$ cat config.mk
export PLATFORM = asap7
export DESIGN_NAME = tt_um_unload_flat
export DESIGN_NICKNAME = d
export VERILOG_FILES = /design/src/rtl/tt_um_unload_if.sv /design/src/rtl/tt_um_unload.sv /design/src/flat_wrapper.sv
export SDC_FILE = /design/constraint.sdc
export NUM_CORES = 1
export LEC_CHECK = 0
export CAP_MARGIN = 5
export CORE_MARGIN = 3
export CORE_UTILIZATION = 30
export CORNER = WC
export CTS_BUF_LIST = BUFx8_ASAP7_75t_R
export CTS_CLUSTER_SIZE = 14
export DETAILED_ROUTE_END_ITERATION = 10
export DONT_BUFFER_PORTS = 1
export PLACE_DENSITY = 0.49
export SLEW_MARGIN = 20
export SYNTH_ARGS = -nofsm -noshare
export SYNTH_HDL_FRONTEND = slang
export SYNTH_SLANG_ARGS = --single-unit
$ cat constraint.sdc
# times in ps, capacitances in fF
create_clock -name clk -period 500 [get_ports clk]
set_clock_uncertainty 10 [all_clocks]
set_input_delay 50 -clock clk [delete_from_list [all_inputs] [get_ports clk]]
set_output_delay 50 -clock clk [all_outputs]
set_load 1 [all_outputs]
$ cat src/rtl/tt_um_unload_if.sv
// Read-back word stream from the weight unloader to a downstream loader.
// Handshake: a word (uo_data, uo_phase) transfers on a rising edge where uo_valid and ui_ready are both high; the master holds the word stable while ui_ready is low.
interface tt_um_unload_if #(
  parameter int MAX_IN_LEN = 16
);
  logic [MAX_IN_LEN-1:0] uo_data;
  logic                  uo_phase;
  logic                  uo_valid;
  logic                  ui_ready;

  modport master (output uo_data, uo_phase, uo_valid, input ui_ready);
  modport slave  (input uo_data, uo_phase, uo_valid, output ui_ready);
endinterface

$ cat src/rtl/tt_um_unload.sv
// Weight read-back transmitter: streams the 16x8 ternary weight array column by column
// as an MSB word followed by an LSB word, each under a valid/ready handshake.
module tt_um_unload #(
  parameter int MAX_IN_LEN  = 16,
  parameter int MAX_OUT_LEN = 8
) (
  input  logic                                 clk,
  input  logic                                 rst_n,
  input  logic                                 ena,
  input  logic                                 ui_start,
  input  logic [6:0]                           ui_param,
  input  logic [2*MAX_IN_LEN*MAX_OUT_LEN-1:0]  ui_weights,
  tt_um_unload_if.master                       bus,
  output logic                                 uo_busy,
  output logic                                 uo_done,
  output logic [1:0]                           state_dbg
);
  localparam int COL_W = $clog2(MAX_OUT_LEN);

  typedef enum logic [1:0] {IDLE = 2'd0, MSB = 2'd1, LSB = 2'd2} state_t;

  state_t           state;
  logic [COL_W-1:0] col;
  logic [COL_W-1:0] last_col;
  logic [3:0]       last_row;

  assign state_dbg = state;

  // Bit b of weight (row i, column c) for every enabled row; rows past lr read as 0.
  function automatic logic [MAX_IN_LEN-1:0] pick_word(
    input logic [2*MAX_IN_LEN*MAX_OUT_LEN-1:0] w,
    input logic [COL_W-1:0]                    c,
    input logic [3:0]                          lr,
    input logic                                b
  );
    pick_word = '0;
    for (int i = 0; i < MAX_IN_LEN; i++) begin
      if (i <= int'(lr)) pick_word[i] = w[2*(i*MAX_OUT_LEN + int'(c)) + int'(b)];
    end
  endfunction

  always_ff @(posedge clk or negedge rst_n) begin
    if (!rst_n) begin
      state        <= IDLE;
      col          <= '0;
      last_col     <= '0;
      last_row     <= '0;
      bus.uo_data  <= '0;
      bus.uo_phase <= 1'b0;
      bus.uo_valid <= 1'b0;
      uo_busy      <= 1'b0;
      uo_done      <= 1'b0;
    end else begin
      uo_done <= 1'b0;
      if (!ena) begin
        // Abort: a partial dump is dropped, never resumed.
        state        <= IDLE;
        col          <= '0;
        bus.uo_data  <= '0;
        bus.uo_phase <= 1'b0;
        bus.uo_valid <= 1'b0;
        uo_busy      <= 1'b0;
      end else begin
        case (state)
          IDLE: begin
            if (ui_start) begin
              last_col     <= COL_W'(ui_param[2:0]);
              last_row     <= ui_param[6:3];
              col          <= '0;
              bus.uo_data  <= pick_word(ui_weights, '0, ui_param[6:3], 1'b1);
              bus.uo_phase <= 1'b0;
              bus.uo_valid <= 1'b1;
              uo_busy      <= 1'b1;
              state        <= MSB;
            end
          end
          MSB: begin
            if (bus.ui_ready) begin
              bus.uo_data  <= pick_word(ui_weights, col, last_row, 1'b0);
              bus.uo_phase <= 1'b1;
              state        <= LSB;
            end
          end
          LSB: begin
            if (bus.ui_ready) begin
              if (col == last_col) begin
                bus.uo_data  <= '0;
                bus.uo_phase <= 1'b0;
                bus.uo_valid <= 1'b0;
                uo_busy      <= 1'b0;
                uo_done      <= 1'b1;
                col          <= '0;
                state        <= IDLE;
              end else begin
                col          <= col + COL_W'(1);
                bus.uo_data  <= pick_word(ui_weights, col + COL_W'(1), last_row, 1'b1);
                bus.uo_phase <= 1'b0;
                state        <= MSB;
              end
            end
          end
          default: state <= IDLE;
        endcase
      end
    end
  end
endmodule

$ cat src/flat_wrapper.sv
// flat-port wrapper written by rule: the top's interface ports become plain ports
module tt_um_unload_flat 
#(
  parameter int MAX_IN_LEN  = 16,
  parameter int MAX_OUT_LEN = 8
)
  (clk, rst_n, ena, ui_start, ui_param, ui_weights, uo_busy, uo_done, state_dbg, bus_uo_data, bus_uo_phase, bus_uo_valid, bus_ui_ready);
  tt_um_unload_if #(.MAX_IN_LEN(MAX_IN_LEN)) bus_i ();
  input  logic clk;
  input  logic rst_n;
  input  logic ena;
  input  logic ui_start;
  input  logic [6:0] ui_param;
  input  logic [2*MAX_IN_LEN*MAX_OUT_LEN-1:0] ui_weights;
  output logic uo_busy;
  output logic uo_done;
  output logic [1:0] state_dbg;
  output wire logic [$bits(bus_i.uo_data)-1:0] bus_uo_data;
  output wire logic [$bits(bus_i.uo_phase)-1:0] bus_uo_phase;
  output wire logic [$bits(bus_i.uo_valid)-1:0] bus_uo_valid;
  input wire logic [$bits(bus_i.ui_ready)-1:0] bus_ui_ready;
  assign bus_uo_data = bus_i.uo_data;
  assign bus_uo_phase = bus_i.uo_phase;
  assign bus_uo_valid = bus_i.uo_valid;
  assign bus_i.ui_ready = bus_ui_ready;
  tt_um_unload #(.MAX_IN_LEN(MAX_IN_LEN), .MAX_OUT_LEN(MAX_OUT_LEN)) u_core (.clk(clk), .rst_n(rst_n), .ena(ena), .ui_start(ui_start), .ui_param(ui_param), .ui_weights(ui_weights), .bus(bus_i), .uo_busy(uo_busy), .uo_done(uo_done), .state_dbg(state_dbg));
endmodule
## Word level (Yosys, flattened, before mapping)

Cells that the tools add are included.

| operators by class | value |
|---|---|
| mux-type cells | 171 |
| order comparisons | 62 |
| reduce and logical (&&, ||, !) cells | 6 |
| eq/ne operators | 9 |
| $add $sub $neg | 47 |

Operator list:

| operator | number |
|---|---|
| $lt A32 B10 Y1 const B | 31 |
| $add A32 B2 Y32 const B | 15 |
| $add A7 B3 Y8 const A | 16 |
| $bmux W1 S8 | 16 |
| $mux W1 | 121 |
| $bmux W1 S7 | 15 |
| $mux W16 | 5 |
| $le A4 B4 Y1 const A | 16 |
| $add A6 B3 Y7 const A | 8 |
| $pmux W16 S3 | 1 |
| $le A3 B4 Y1 const A | 8 |
| $add A5 B3 Y6 const A | 4 |
| $le A2 B4 Y1 const A | 4 |
| $mux W3 | 4 |
| $add A4 B3 Y5 const A | 2 |
| $lt A4 B9 Y1 const B | 1 |
| $ne A3 B3 Y1 const B | 3 |
| $reduce_and A3 Y1 | 3 |
| $le A1 B4 Y1 const A | 2 |
| $mux W2 | 4 |
| $reduce_and A4 Y1 | 2 |
| $pmux W2 S3 | 1 |
| $pmux W3 S2 | 1 |
| $add A4 B1 Y5 const B | 1 |
| other kinds (11) | 11 |

| word-level totals | value |
|---|---|
| bits in registers | 31 |
| input bits | 268 |
| output and inout bits | 22 |
| word-level logic and storage cells | 303 |

## Depth between registers and ports, before layout

Gate-level depths: netlist of run 1.

| logic depth | value |
|---|---|
| word-level depth | 11 |
| depth in mapped cells | 9 |
| gate-level depth less buffers | 6 |

## Worst setup path before layout of run 1

No wires, ideal clock.

| timing | value |
|---|---|
| path type | flip-flop to flip-flop |
| start | register u_core.state[1] (netlist: u_core.state_dbg[1]) |
| end | register, netlist name u_core.bus.uo_data[0] |
| stages on the path, launching flop included | 8 |
| path buffers | 1 |
| path slack | 40.4 ps |
| data required time | 478.1 ps |
| arrival | 437.7 ps |
| period minus slack after synthesis | 459.6 ps |
| setup time | 11.9 ps |
| path through | DFFASRHQNx1 > AND2x2 > AO21x2 > AOI221x1 > NOR2x2 > BUFx6f > AO32x1 > AO21x2 |

| between the ends | value |
|---|---|
| word-level cells in the longest chain between the ends | 3 |
| elaborated cells between the ends (all ways) | 10 |
| classes of those cells | eq/ne: 6; mux: 2; reduce/logical: 2 |

Ends and longest elaborated chain:

| element | RTL line | text |
|---|---|---|
| start: declaration | tt_um_unload.sv:22 | `state_t state;` |
| start signal: assignment | tt_um_unload.sv:44 | `state <= IDLE;` |
| start signal: assignment | tt_um_unload.sv:57 | `state <= IDLE;` |
| start signal: assignment | tt_um_unload.sv:74 | `state <= MSB;` |
| $eq A2 B1 Y1 (tied with other cells) | tt_um_unload.sv:64 | `case (state)` |
| $ne A4 B1 Y1 (no line) (tied with other cells) | -- |  |
| $reduce_and A4 Y1 (no line) or $mux W16 (tied branches) | -- |  |

Several ways; a longest one is shown, not always the timed one.
A chain may end at the register's enable or synchronous reset.

## Worst setup path in the final report of run 1

| timing | value |
|---|---|
| start | register u_core.col[2] |
| end | register, netlist name u_core.bus.uo_data[11] |

| between the ends | value |
|---|---|
| word-level cells in the longest chain between the ends | 11 |
| elaborated cells between the ends (all ways) | 18 |
| classes of those cells | add/sub: 4; eq/ne: 1; mux: 13 |

Ends and longest elaborated chain:

| element | RTL line | text |
|---|---|---|
| start: declaration | tt_um_unload.sv:23 | `logic [COL_W-1:0] col;` |
| start signal: assignment | tt_um_unload.sv:95 | `col <= col + COL_W'(1);` |
| $add A3 B1 Y3 | tt_um_unload.sv:96 | `bus.uo_data <= pick_word(ui_weights, col + COL_W'(1), last_row, 1'b1);` |
| $add A7 B3 Y8 | tt_um_unload.sv:38 | `if (i <= int'(lr)) pick_word[i] = w[2*(i*MAX_OUT_LEN + int'(c)) + int'(b)];` |
| $add A32 B2 Y32 | tt_um_unload.sv:38 |  |
| $bmux W1 S8 | tt_um_unload.sv:38 |  |
| $mux W1 (not written as such) (2 in series) | tt_um_unload.sv:38 |  |
| $mux W1 | tt_um_unload.sv:38 |  |
| $mux W16 | tt_um_unload.sv:86 | `if (col == last_col) begin` |
| $mux W16 | tt_um_unload.sv:85 | `if (bus.ui_ready) begin` |
| $pmux W16 S3 (*) | tt_um_unload.sv:64 |  |
| $mux W16 (*) | tt_um_unload.sv:55 | `if (!ena) begin` |

Every way passes the cells marked *; elsewhere a longest branch is shown, timed or not. The select of a mux whose other input is x is not followed.

==> key figures, run 1 <==
Status
  – Status: finished, final reports clean

Critical path
  – Worst Path Buf+Inv: 1
  – FF-to-FF End: u_core.bus.uo_data[11]
  – Worst-path cell chain: BUFx3 > XNOR2x2 > OR3x1 > NAND2x1 > AO32x1 > AO221x1
  – Crit path kind: flop to flop
  – CP endpoint kind: flop
  – CP Launch Type: flop
  – R2R cell count: 6
  – Delay-heaviest family, CP: flip-flops
  – CP max stage cell: DFFASRHQNx1
  – Crit path depth: 6
  – Worst Path Required: 528 ps
  – R2R Setup Slk: 12 ps
  – Worst path max stage delay: 117 ps
  – Reg2reg start: u_core.col[2]
  – Worst Path Max Fanout: 15
  – Worst EP arrival: 516 ps

Timing
  – Worst-Margin Slew: 227.6 ps
  – Fin crit share: 0.9752
  – Min cycle time layout: 487.6 ps
  – Hold_ws: 1.713 ps
  – TNS Setup: 0 ps
  – Slew Viols, Final: 0
  – Setup WS post-layout: 12.41 ps
  – Setup violators final: 0
  – RSZ-0062 raised after global routing: no
  – Rel. slew slack: 0.2888
  – Highest clock rate: 2.051 GHz
  – Final hold viol count: 0

Logic synthesis
  – Unique masters post-synth: 35
  – Adder-cell area share of the yosys netlist: 0
  – Synth Warn #: 1
  – Count leader, synth: AO21x1
  – Asr flop ratio synth: 1.000
  – Synth Area per Inst: 0.1062 um2
  – Compound-cell area share of the yosys netlist: 0.4058
  – Top cell type by total area after synthesis: DFFASRHQNx1
  – Syn Std Cell Area: 66.30 um2
  – Top-area cell type share of the netlist area: 0.1773
  – Post-synthesis xor/xnor area fraction: 0.01210
  – Register area share after synthesis: 0.1773
  – Synth cell count leaders: AO21x1 (92), INVx1 (85), NAND2x1 (73)
  – Most area-consuming cells after synthesis: DFFASRHQNx1 (18%), AO21x1 (12%), OA211x2 (12%)
  – Cells after Synth: 624
  – Synth Register Bits: 31
  – Largest family of logic cells by synthesized area: compound AO/OA/AOI/OAI gates
  – Simple-gate share of the synthesized area: 0.2597
  – Main flop type after synthesis: DFFASRHQNx1

Power
  – Clock share of power: 0.313
  – Comb power frac: 0.392
  – Psw: 0.00006241 W
  – Register share of total power: 0.295
  – Static Leak: 796.4 nW
  – Peak supply drop: 0.001002 V
  – Design Power: 0.0001774 W
  – Switching power share of the total: 0.3518
  – Power density cells: 2488 nW/um2
  – Internal Power: 0.0001142 W

Place
  – IO Port Bufs: 0
  – Pre-CTS WS: -6.099 ps
  – Gpl congestion: 0.5794
  – Post-detail-place hpwl: 2777 um

Finish
  – Post-layout nets: 921
  – Core Util, Final: 0.3306
  – Area Growth Syn to Fin: 7.566%
  – Share of cells above drive strength 1: 0.3180
  – ANT cells: 0

Die
  – Core area: 215.7 um2
  – I/O Pins: 290
  – Die W: 20.87 um
  – Site row count: 54
  – Vert. Die Dim: 20.87 um
  – Starting density of the core: 0.3073
  – Die ar.: 435.3 um2

CTS
  – Htree depth: 2
  – Worst-Skew Late Latency: 68 ps
  – Clock sink count: 31
  – CTS tree: done
  – Clk buf depth: 2
  – Clock buffer count from CTS: 5
  – Clock transition at path regs: 23 ps
  – Clock root buffer: BUFx8

Detailed routing
  – Initial DRC Count: 227
  – DRC: 0
  – Vias per cell: 8.643
  – Total number of vias: 6586
  – TritonRoute pass-1 iters: 4
  – Routed WL per cell: 4.366 um
  – DRT Wirelength: 3327 um
  – Post-DRT Antenna Nets: 0

Global route
  – Global-route wire length before repair: 4354 um
  – Pin count of the biggest net entering global routing: 34
  – Vias in the first global route: 5934
  – Grt ovf: 0
  – Gr usage total: 0.08593

Run
  – Max Cap Violations: 0

Hold path
  – Worst Hold End: u_core.state_dbg[1]
  – Hold_sp: bus_ui_ready
  – Hold Crit Depth: 2
  – Min-delay worst type: input port to flop
[how the worst max path moves through the flow]
stage	start	to	slack (ps)
detailed placement	u_core.col[0]	u_core.bus.uo_data[10]	-6
finish	u_core.col[2]	u_core.bus.uo_data[11]	12
global placement	u_core.col[0]	u_core.bus.uo_data[11]	-0.7
floorplan	u_core.state_dbg[1]	u_core.bus.uo_data[0]	40
CTS	u_core.col[0]	u_core.bus.uo_data[10]	5
global route	u_core.state_dbg[1]	u_core.bus.uo_data[5]	0.1
[state kept, by name, indices dropped and copies added, names as in the netlist]
| name | cells |
|---|---|
| u_core.state_dbg | 2 |
| u_core.last_col | 3 |
| u_core.uo_done | 1 |
| u_core.bus.uo_valid | 1 |
| u_core.bus.uo_phase | 1 |
| u_core.bus.uo_data | 16 |
| u_core.last_row | 4 |
| u_core.col | 3 |
[stage by stage]
step | cells | instance area, um2
after floorplan | 654 | 67.61
after global placement | 732 | 68.07
after detailed placement | 732 | 68.07
after CTS | 754 | 70.36
after global routing | 762 | 71.31
final | 762 | 71.31
[layout make-up]
type / count / area (um2)
clock buffers: 6 / 1.050
tie cells: 31 / 1.356
fillers: 1120 / 144.4
multi-input cells: 442 / 44.92
inverters: 88 / 3.937
clock inverters: 2 / 0.1312
well taps: 108 / 3.149
flip-flops and latches: 31 / 11.75
repair buffers: 54 / 5.016
[cells by family after synthesis]
| kind of cell | Yosys count |
|---|---|
| xor+xnor | 5 |
| simple gates | 195 |
| buf+inv | 150 |
| other cells | 1 |
| flops | 31 |
| compound gates | 242 |
[power by group through the flow]
stage | registers, W | logic [W] | clock network (W)
2_1_floorplan | 0.0000498 | 0.0000617 | 0
3_3_place_gp | 0.0000529 | 0.0000658 | 0
3_5_place_dp | 0.0000529 | 0.0000663 | 0
4_1_cts | 0.0000522 | 0.0000693 | 0.0000555
5_1_grt | 0.0000526 | 0.0000733 | 0.0000577
6_report | 0.0000523 | 0.0000695 | 0.0000555
[per-layer routing]
layer / vias up / wire, um / track usage
M2: 3438 / 1008 / 0.1552
M1: 2256 / - / -
M4: 190 / 637 / 0.07412
M6: 0 / 0 / 0
M5: 2 / 448 / 0.06855
M7: - / 0 / 0
M3: 700 / 1232 / 0.1352
[placed cells by master (no fill, tap or decap), drive strengths merged]
master	n
AO33	1
BUF	60
AO21	94
AND3	19
OA211	66
AND4	1
XOR2	3
AO22	2
OAI21	3
NOR2	13
AOI221	1
AO32	25
INV	90
OR2	3
OR3	33
OA21	7
XNOR2	2
AND2	51
TIEHI	31
AOI21	2
AO221	35
NAND2	73
DFFASRHQN	31
OA22	1
AO222	5
OR4	2
[timing repair]
action	CTS	global route
setup buffers	1	5
endpoints found under the hold margin	43	0
endpoints found under the setup margin	2	9
resized for setup	1	5
pin swaps	0	2
cloned	1	3
hold buffers	12	0
Note: power is estimated with default switching activity, not from simulation.
==> inputs of run 2 (changes only) <==
--- a/config.mk
+++ b/config.mk
@@ -13,7 +13,7 @@
 export CTS_CLUSTER_SIZE = 14
 export DETAILED_ROUTE_END_ITERATION = 10
 export DONT_BUFFER_PORTS = 1
-export PLACE_DENSITY = 0.49
+export PLACE_DENSITY = 0.51
 export SLEW_MARGIN = 20
 export SYNTH_ARGS = -nofsm -noshare
 export SYNTH_HDL_FRONTEND = slang
==> constraint.sdc (replaced) <==
# times in ps, capacitances in fF
create_clock -name clk -period 390 [get_ports clk]
set_clock_uncertainty 10 [all_clocks]
set_input_delay 39 -clock clk [delete_from_list [all_inputs] [get_ports clk]]
set_output_delay 39 -clock clk [all_outputs]
set_load 1 [all_outputs]
==> run 2 against run 1 <==
  * The flow now finishes with violations (setup timing)
  * Hold slack lost 0.15 ps
  * Wire length about the same
  * Cell count rose by 8.8%
  * Utilization increased by 3.3 points
  * Via count increased by 5.6%
==> key figures, run 2 (synthesized netlist as in run 1, its figures left out) <==
Critical path
  – CP endpoint kind: flop
  – Reg2reg start: u_core.col[1]
  – Worst Path Required: 420 ps (-108 ps)
  – Critical path startpoint: u_core.col[1]
  – Crit path kind: flop to flop
  – Worst EP arrival: 503 ps (-13 ps)
  – Worst Path Max Fanout: 11 (-4)
  – CP Launch Type: flop

Power
  – Switching power share of the total: 0.3446 (-0.007144)
  – Internal Power: 0.0001574 W (+38%)
  – Peak supply drop: 0.001776 V (+77%)
  – Register share of total power: 0.262 (-0.033)
  – Static Leak: 987.0 nW (+24%)
  – Power density cells: 3080 nW/um2 (+24%)
  – Psw: 0.00008328 W (+33%)
  – Clock share of power: 0.295 (-0.018)
  – Comb power frac: 0.442 (+0.050)

Detailed routing
  – Post-DRT Antenna Nets: 0 (unchanged)
  – M4 WL post-DR: 710 um (+11%)
  – DRC: 0 (unchanged)
  – M2 wire length: 975 um (-3.3%)
  – Total number of vias: 6958 (+5.6%)
  – TritonRoute pass-1 iters: 4 (unchanged)
  – Routed WL per cell: 4.012 um (-8.1%)
  – DRT Wirelength: 3326 um (about the same)
  – Initial DRC Count: 278 (+22%)
  – Vias per cell: 8.393 (-2.9%)
  – DR WL M3: 1227 um (-0.41%)

Finish
  – Most common cell after layout, fill and taps aside: AO21x1
  – Area Growth Syn to Fin: 18.36%
  – Share of cells above drive strength 1: 0.3856 (+0.06753)
  – Post-layout nets: 988 (+7.3%)
  – Commonest non-fill, non-tap cells in the layout: AO21x1 (92), INVx1 (82), NAND2x1 (73)
  – Finished Cell Area: 78.47 um2 (+10%)
  – Core Util, Final: 0.3637 (+0.03318)
  – Most flop-heavy register: u_core.bus.uo_data
  – ANT cells: 0 (unchanged)
  – Number of flip-flops under the largest register name: 16 (unchanged)
  – Top Registers: u_core.bus.uo_data: 16 flops, u_core.last_row: 4 flops

Global route
  – Global-route wire length before repair: 4405 um (+1.2%)
  – Routing usage on M3: 0.1358 (+0.0006786)
  – Gr usage total: 0.08622 (+0.0002965)
  – Grt ovf: 0 (unchanged)
  – M2 Use GR: 0.1565 (+0.001296)
  – GRT busiest layer: M2
  – GR Util M4: 0.07670 (+0.002581)
  – Vias in the first global route: 6142 (+3.5%)
  – Pin count of the biggest net entering global routing: 32 (-5.9%)

CTS
  – Clock transition at path regs: 21 ps (-2 ps)
  – CTS tree: done
  – Clock buffer count from CTS: 5 (unchanged)
  – Htree depth: 2 (unchanged)
  – Clock root buffer: BUFx8
  – Clock sink count: 31 (unchanged)
  – Worst-Skew Late Latency: 67 ps (about the same)
  – Clk buf depth: 2 (unchanged)

Timing
  – Final hold viol count: 0 (unchanged)
  – Min cycle time layout: 472.6 ps (-14.94 ps)
  – Fin crit share: 1.212 (+0.2367)
  – Setup violators final: 22 (+22)
  – Rel. slew slack: 0.2736 (-0.01514)
  – Hold_ws: 1.564 ps (-0.1486 ps)
  – Worst-Margin Slew: 232.4 ps (+4.843 ps)
  – Setup WS post-layout: -82.64 ps (-95.06 ps)
  – Highest clock rate: 2.116 GHz (+3.2%)
  – Slew Viols, Final: 0 (unchanged)
  – RSZ-0062 raised after global routing: yes

Die
  – Site row count: 54 (unchanged)
  – I/O Pins: 290 (unchanged)
  – Starting density of the core: 0.3073 (unchanged)
  – Die ar.: 435.3 um2 (unchanged)
  – Die W: 20.87 um (unchanged)
  – Core area: 215.7 um2 (unchanged)
  – Vert. Die Dim: 20.87 um (unchanged)

Hold path
  – Hold_sp: ui_weights[1]
  – Min-delay worst type: input port to flop

Status
  – Status: finished, violations left
  – Failing checks: setup timing

Place
  – IO Port Bufs: 0 (unchanged)
  – Pre-CTS WS: -95.80 ps (-89.70 ps)
  – Gpl congestion: 0.5978 (+3.2%)
  – Cell Area, Placed: 72.68 um2 (+6.8%)
  – Post-detail-place hpwl: 2797 um (+0.71%)

Run
  – Max Cap Violations: 0 (unchanged)
==> run 2: cell count changes in the layout (fill, tap and decap cells not counted), sizes merged <==
cell / change
BUF: +66
XNOR2: +1
==> run 2: worst paths after layout <==
check	endpoint	slack, ps	depth (start not counted)
min	u_core.bus.uo_data[0]	2	2
max	u_core.bus.uo_data[14]	-83	9
min reg2reg	u_core.bus.uo_phase	105	2
min in group asynchronous	u_core.bus.uo_valid	9	1
max reg2reg	u_core.bus.uo_data[14]	-83	9
max in group asynchronous	u_core.col[0]	316	1
==> run 2: power groups by stage <==
stage | combinational (W) | sequential (W) | clock, W
3_5_place_dp | 0.0000967 | 0.0000644 | 0
6_report | 0.000107 | 0.0000634 | 0.0000713
2_1_floorplan | 0.0000798 | 0.0000638 | 0
5_1_grt | 0.000112 | 0.0000637 | 0.0000732
3_3_place_gp | 0.0000962 | 0.0000644 | 0
4_1_cts | 0.000106 | 0.0000634 | 0.0000709
==> run 2: cell type report <==
class	instances	area, um2
tie cells	31	1.356
multi-input cells	443	45.53
fillers	1141	137.3
repair buffers	120	11.50
well taps	108	3.149
flip-flops and latches	31	11.75
clock buffers	6	1.050
inverters	88	3.995
clock inverters	2	0.1312
==> run 2: per-layer routing <==
layer / vias up / share of wire
M2: 3608 / 0.29
M6: 0 / 0.00030
M5: 2 / 0.12
M3: 793 / 0.37
M1: 2391 / -
M7: - / 0
M4: 164 / 0.21
==> run 2: repair_timing <==
item / in CTS / in global routing
cloned: 4 / 2
setup endpoints to repair: 22 / 27
setup buffers: 11 / 1
hold buffers: 24 / 0
resized for setup: 22 / 5
pin swaps: 13 / 6
endpoints found under the hold margin: 52 / 0
==> run 2: per-stage QoR <==
step / instances / total power [W] / setup TNS (ps)
after floorplan: 654 / 0.0001437 / -954.1
after global placement: 779 / 0.0001605 / -1616
after detailed placement: 779 / 0.0001611 / -1728
after CTS: 826 / 0.0002406 / -1328
after global routing: 829 / 0.0002489 / -1641
final: 829 / 0.0002417 / -1431
==> run 2: worst max-delay path, cell delays in order, from the launching register on <==
cell,delay [ps]
DFFASRHQNx1,88
BUFx3,46
BUFx12f,37
BUFx12f,33
NAND2x1,13
OA211x2,53
OR3x1,50
NAND2x1,29
AO32x1,46
AO21x1,30
==> inputs of run 3 (changes only) <==
--- a/config.mk
+++ b/config.mk
@@ -6,6 +6,7 @@
 export NUM_CORES = 1
 export LEC_CHECK = 0
 export CAP_MARGIN = 5
+export CORE_ASPECT_RATIO = 1.4
 export CORE_MARGIN = 3
 export CORE_UTILIZATION = 30
 export CORNER = WC
@@ -14,6 +15,7 @@
 export DETAILED_ROUTE_END_ITERATION = 10
 export DONT_BUFFER_PORTS = 1
 export PLACE_DENSITY = 0.51
+export SKIP_CTS_REPAIR_TIMING = 1
 export SLEW_MARGIN = 20
 export SYNTH_ARGS = -nofsm -noshare
 export SYNTH_HDL_FRONTEND = slang
==> run 3 against run 2 <==
  * Hold slack better by 2.9 ps
  * Largest power group unchanged
  * Final area is 3.3% higher
  * Wire length is 2.9% higher
  * Critical path type unchanged
  * The run still ends with setup timing unresolved
==> key figures, run 3 (synthesized netlist as in run 1, its figures left out) <==
Critical path
  – Reg2reg start: u_core.col[1]
  – Worst path max stage delay: 116 ps (+27 ps)
  – Crit path kind: flop to flop
  – Delay-heaviest family, CP: compound AO/OA/AOI/OAI gates
  – Critical path startpoint: u_core.col[1]
  – CP endpoint kind: flop
  – CP max stage cell: DFFASRHQNx1
  – CP Launch Type: flop
  – R2R Setup Slk: -104 ps (-21 ps)
  – Worst Path Max Fanout: 5 (-6)
  – Worst Path Required: 441 ps (+21 ps)
  – Worst Path Buf+Inv: 3 (unchanged)
  – Worst EP arrival: 545 ps (+43 ps)
  – Worst-path cell chain: BUFx3 > BUFx6f > BUFx6f > OR4x1 > OA21x2 > AO21x1 > AO21x1 > AO33x2 > AO21x1
  – Most common cell on crit path: AO21x1

Finish
  – Number of flip-flops under the largest register name: 16 (unchanged)
  – Commonest non-fill, non-tap cells in the layout: AO21x1 (92), INVx1 (82), BUFx2 (76)
  – Register area: 11.75 um2 (unchanged)
  – Most flop-heavy register: u_core.bus.uo_data
  – Area Growth Syn to Fin: 22.32%
  – Area of the multi-input gates: 45.90 um2 (+0.80%)
  – Most common cell after layout, fill and taps aside: AO21x1
  – Post-layout nets: 1000 (+1.2%)
  – Fill cells: 1153 (+1.1%)
  – Share of cells above drive strength 1: 0.4011 (+0.01552)
  – ANT cells: 0 (unchanged)
  – Core Util, Final: 0.3746 (+0.01085)
  – Top Registers: u_core.bus.uo_data: 16 flops, u_core.last_row: 4 flops

Timing
  – Worst-Margin Slew: 232.1 ps (-0.2914 ps)
  – Rel. slew slack: 0.2746 (+0.0009100)
  – Slew Viols, Final: 0 (unchanged)
  – RSZ-0062 raised after global routing: yes
  – Highest clock rate: 2.025 GHz (-4.3%)
  – Final hold viol count: 0 (unchanged)
  – Setup WS post-layout: -103.8 ps (-21.14 ps)
  – Setup violators final: 22 (unchanged)
  – Fin crit share: 1.266 (+0.05421)
  – Min cycle time layout: 493.8 ps (+21.14 ps)

Global route
  – GRT busiest layer: M3
  – Grt ovf: 0 (unchanged)
  – Gr usage total: 0.08399 (-0.002236)
  – Vias in the first global route: 6049 (-1.5%)
  – M2 Use GR: 0.1255 (-0.03105)
  – Routing usage on M3: 0.1367 (+0.0008961)
  – Pin count of the biggest net entering global routing: 32 (unchanged)
  – GR Util M4: 0.09337 (+0.01666)
  – Global-route wire length before repair: 4301 um (-2.4%)

CTS
  – Clk buf depth: 2 (unchanged)
  – Clock sink count: 31 (unchanged)
  – Worst-Skew Late Latency: 68 ps (about the same)
  – Clock transition at path regs: 21 ps (about the same)
  – CTS tree: done
  – Clock root buffer: BUFx8
  – Htree depth: 2 (unchanged)
  – Clock buffer count from CTS: 5 (unchanged)

Detailed routing
  – TritonRoute pass-1 iters: 5 (+1)
  – Total number of vias: 6865 (-1.3%)
  – DRC: 0 (unchanged)
  – Routed WL per cell: 3.976 um (-0.91%)
  – Initial DRC Count: 263 (-5.4%)
  – Vias per cell: 7.973 (-5.0%)
  – DRT Wirelength: 3423 um (+2.9%)
  – Post-DRT Antenna Nets: 0 (unchanged)

Place
  – Pre-CTS WS: -103.9 ps (-8.112 ps)
  – IO Port Bufs: 0 (unchanged)
  – Gpl congestion: 0.6126 (+2.5%)
  – Post-detail-place hpwl: 2836 um (+1.4%)

Power
  – Peak supply drop: 0.001342 V (-24%)
  – Power density cells: 2987 nW/um2 (-3.0%)
  – Static Leak: 1062 nW (+7.5%)

Hold path
  – Hold_sp: ui_weights[1]
  – Min-delay worst type: input port to flop

Die
  – Starting density of the core: 0.3062 (-0.001076)
  – Site row count: 64 (+19%)
  – Die W: 18.56 um (-11%)
  – Core area: 216.5 um2 (+0.35%)
  – I/O Pins: 290 (unchanged)
  – Die ar.: 437.9 um2 (+0.58%)
  – Vert. Die Dim: 23.59 um (+13%)

Status
  – Failing checks: setup timing
  – Status: finished, violations left

Run
  – Max Cap Violations: 0 (unchanged)
==> run 3: area by class of cell <==
class / count / area share
clock buffers: 6 / 0.01294
clock inverters: 2 / 0.001618
inverters: 88 / 0.04890
multi-input cells: 444 / 0.5660
flip-flops and latches: 31 / 0.1449
well taps: 128 / 0.04603
tie cells: 31 / 0.01672
repair buffers: 131 / 0.1629
==> run 3: stage by stage <==
step | power (W) | TNS [ps] | area, um2 | cells | hold slack (ps)
after floorplan | 0.0001437 | -954.1 | 69.46 | 654 | 0.7522
after detailed placement | 0.0001607 | -1657 | 72.64 | 794 | 4.311
after CTS | 0.0002320 | -1700 | 73.82 | 802 | -71.41
after global placement | 0.0001598 | -1604 | 72.64 | 794 | 4.395
after global routing | 0.0002506 | -1924 | 81.09 | 861 | 3.564
final | 0.0002422 | -1786 | 81.09 | 861 | 4.510
==> run 3: path summary, 6_finish.rpt <==
kind	end	cells past startpoint
max in group asynchronous	u_core.bus.uo_data[1]	3
max reg2reg	u_core.bus.uo_data[3]	9
min	u_core.bus.uo_data[0]	2
min reg2reg	u_core.bus.uo_data[2]	2
min in group asynchronous	u_core.bus.uo_data[7]	3
max	u_core.bus.uo_data[3]	9
==> run 3: power by group <==
part            total, W  switching (W)  internal, W  leakage, nW
Combinational   0.000108      0.0000505    0.0000561          977
Sequential     0.0000633     0.00000395    0.0000593         62.5
Clock          0.0000713      0.0000292    0.0000421         21.6
Total           0.000242      0.0000837     0.000158         1060
==> run 3: metal layers <==
metal | wire length [um] | vias to the layer above
M6 | 0 | 0
M3 | 1337 | 704
M4 | 718 | 204
M7 | 0 | -
M1 | - | 2416
M5 | 469 | 2
M2 | 898 | 3539
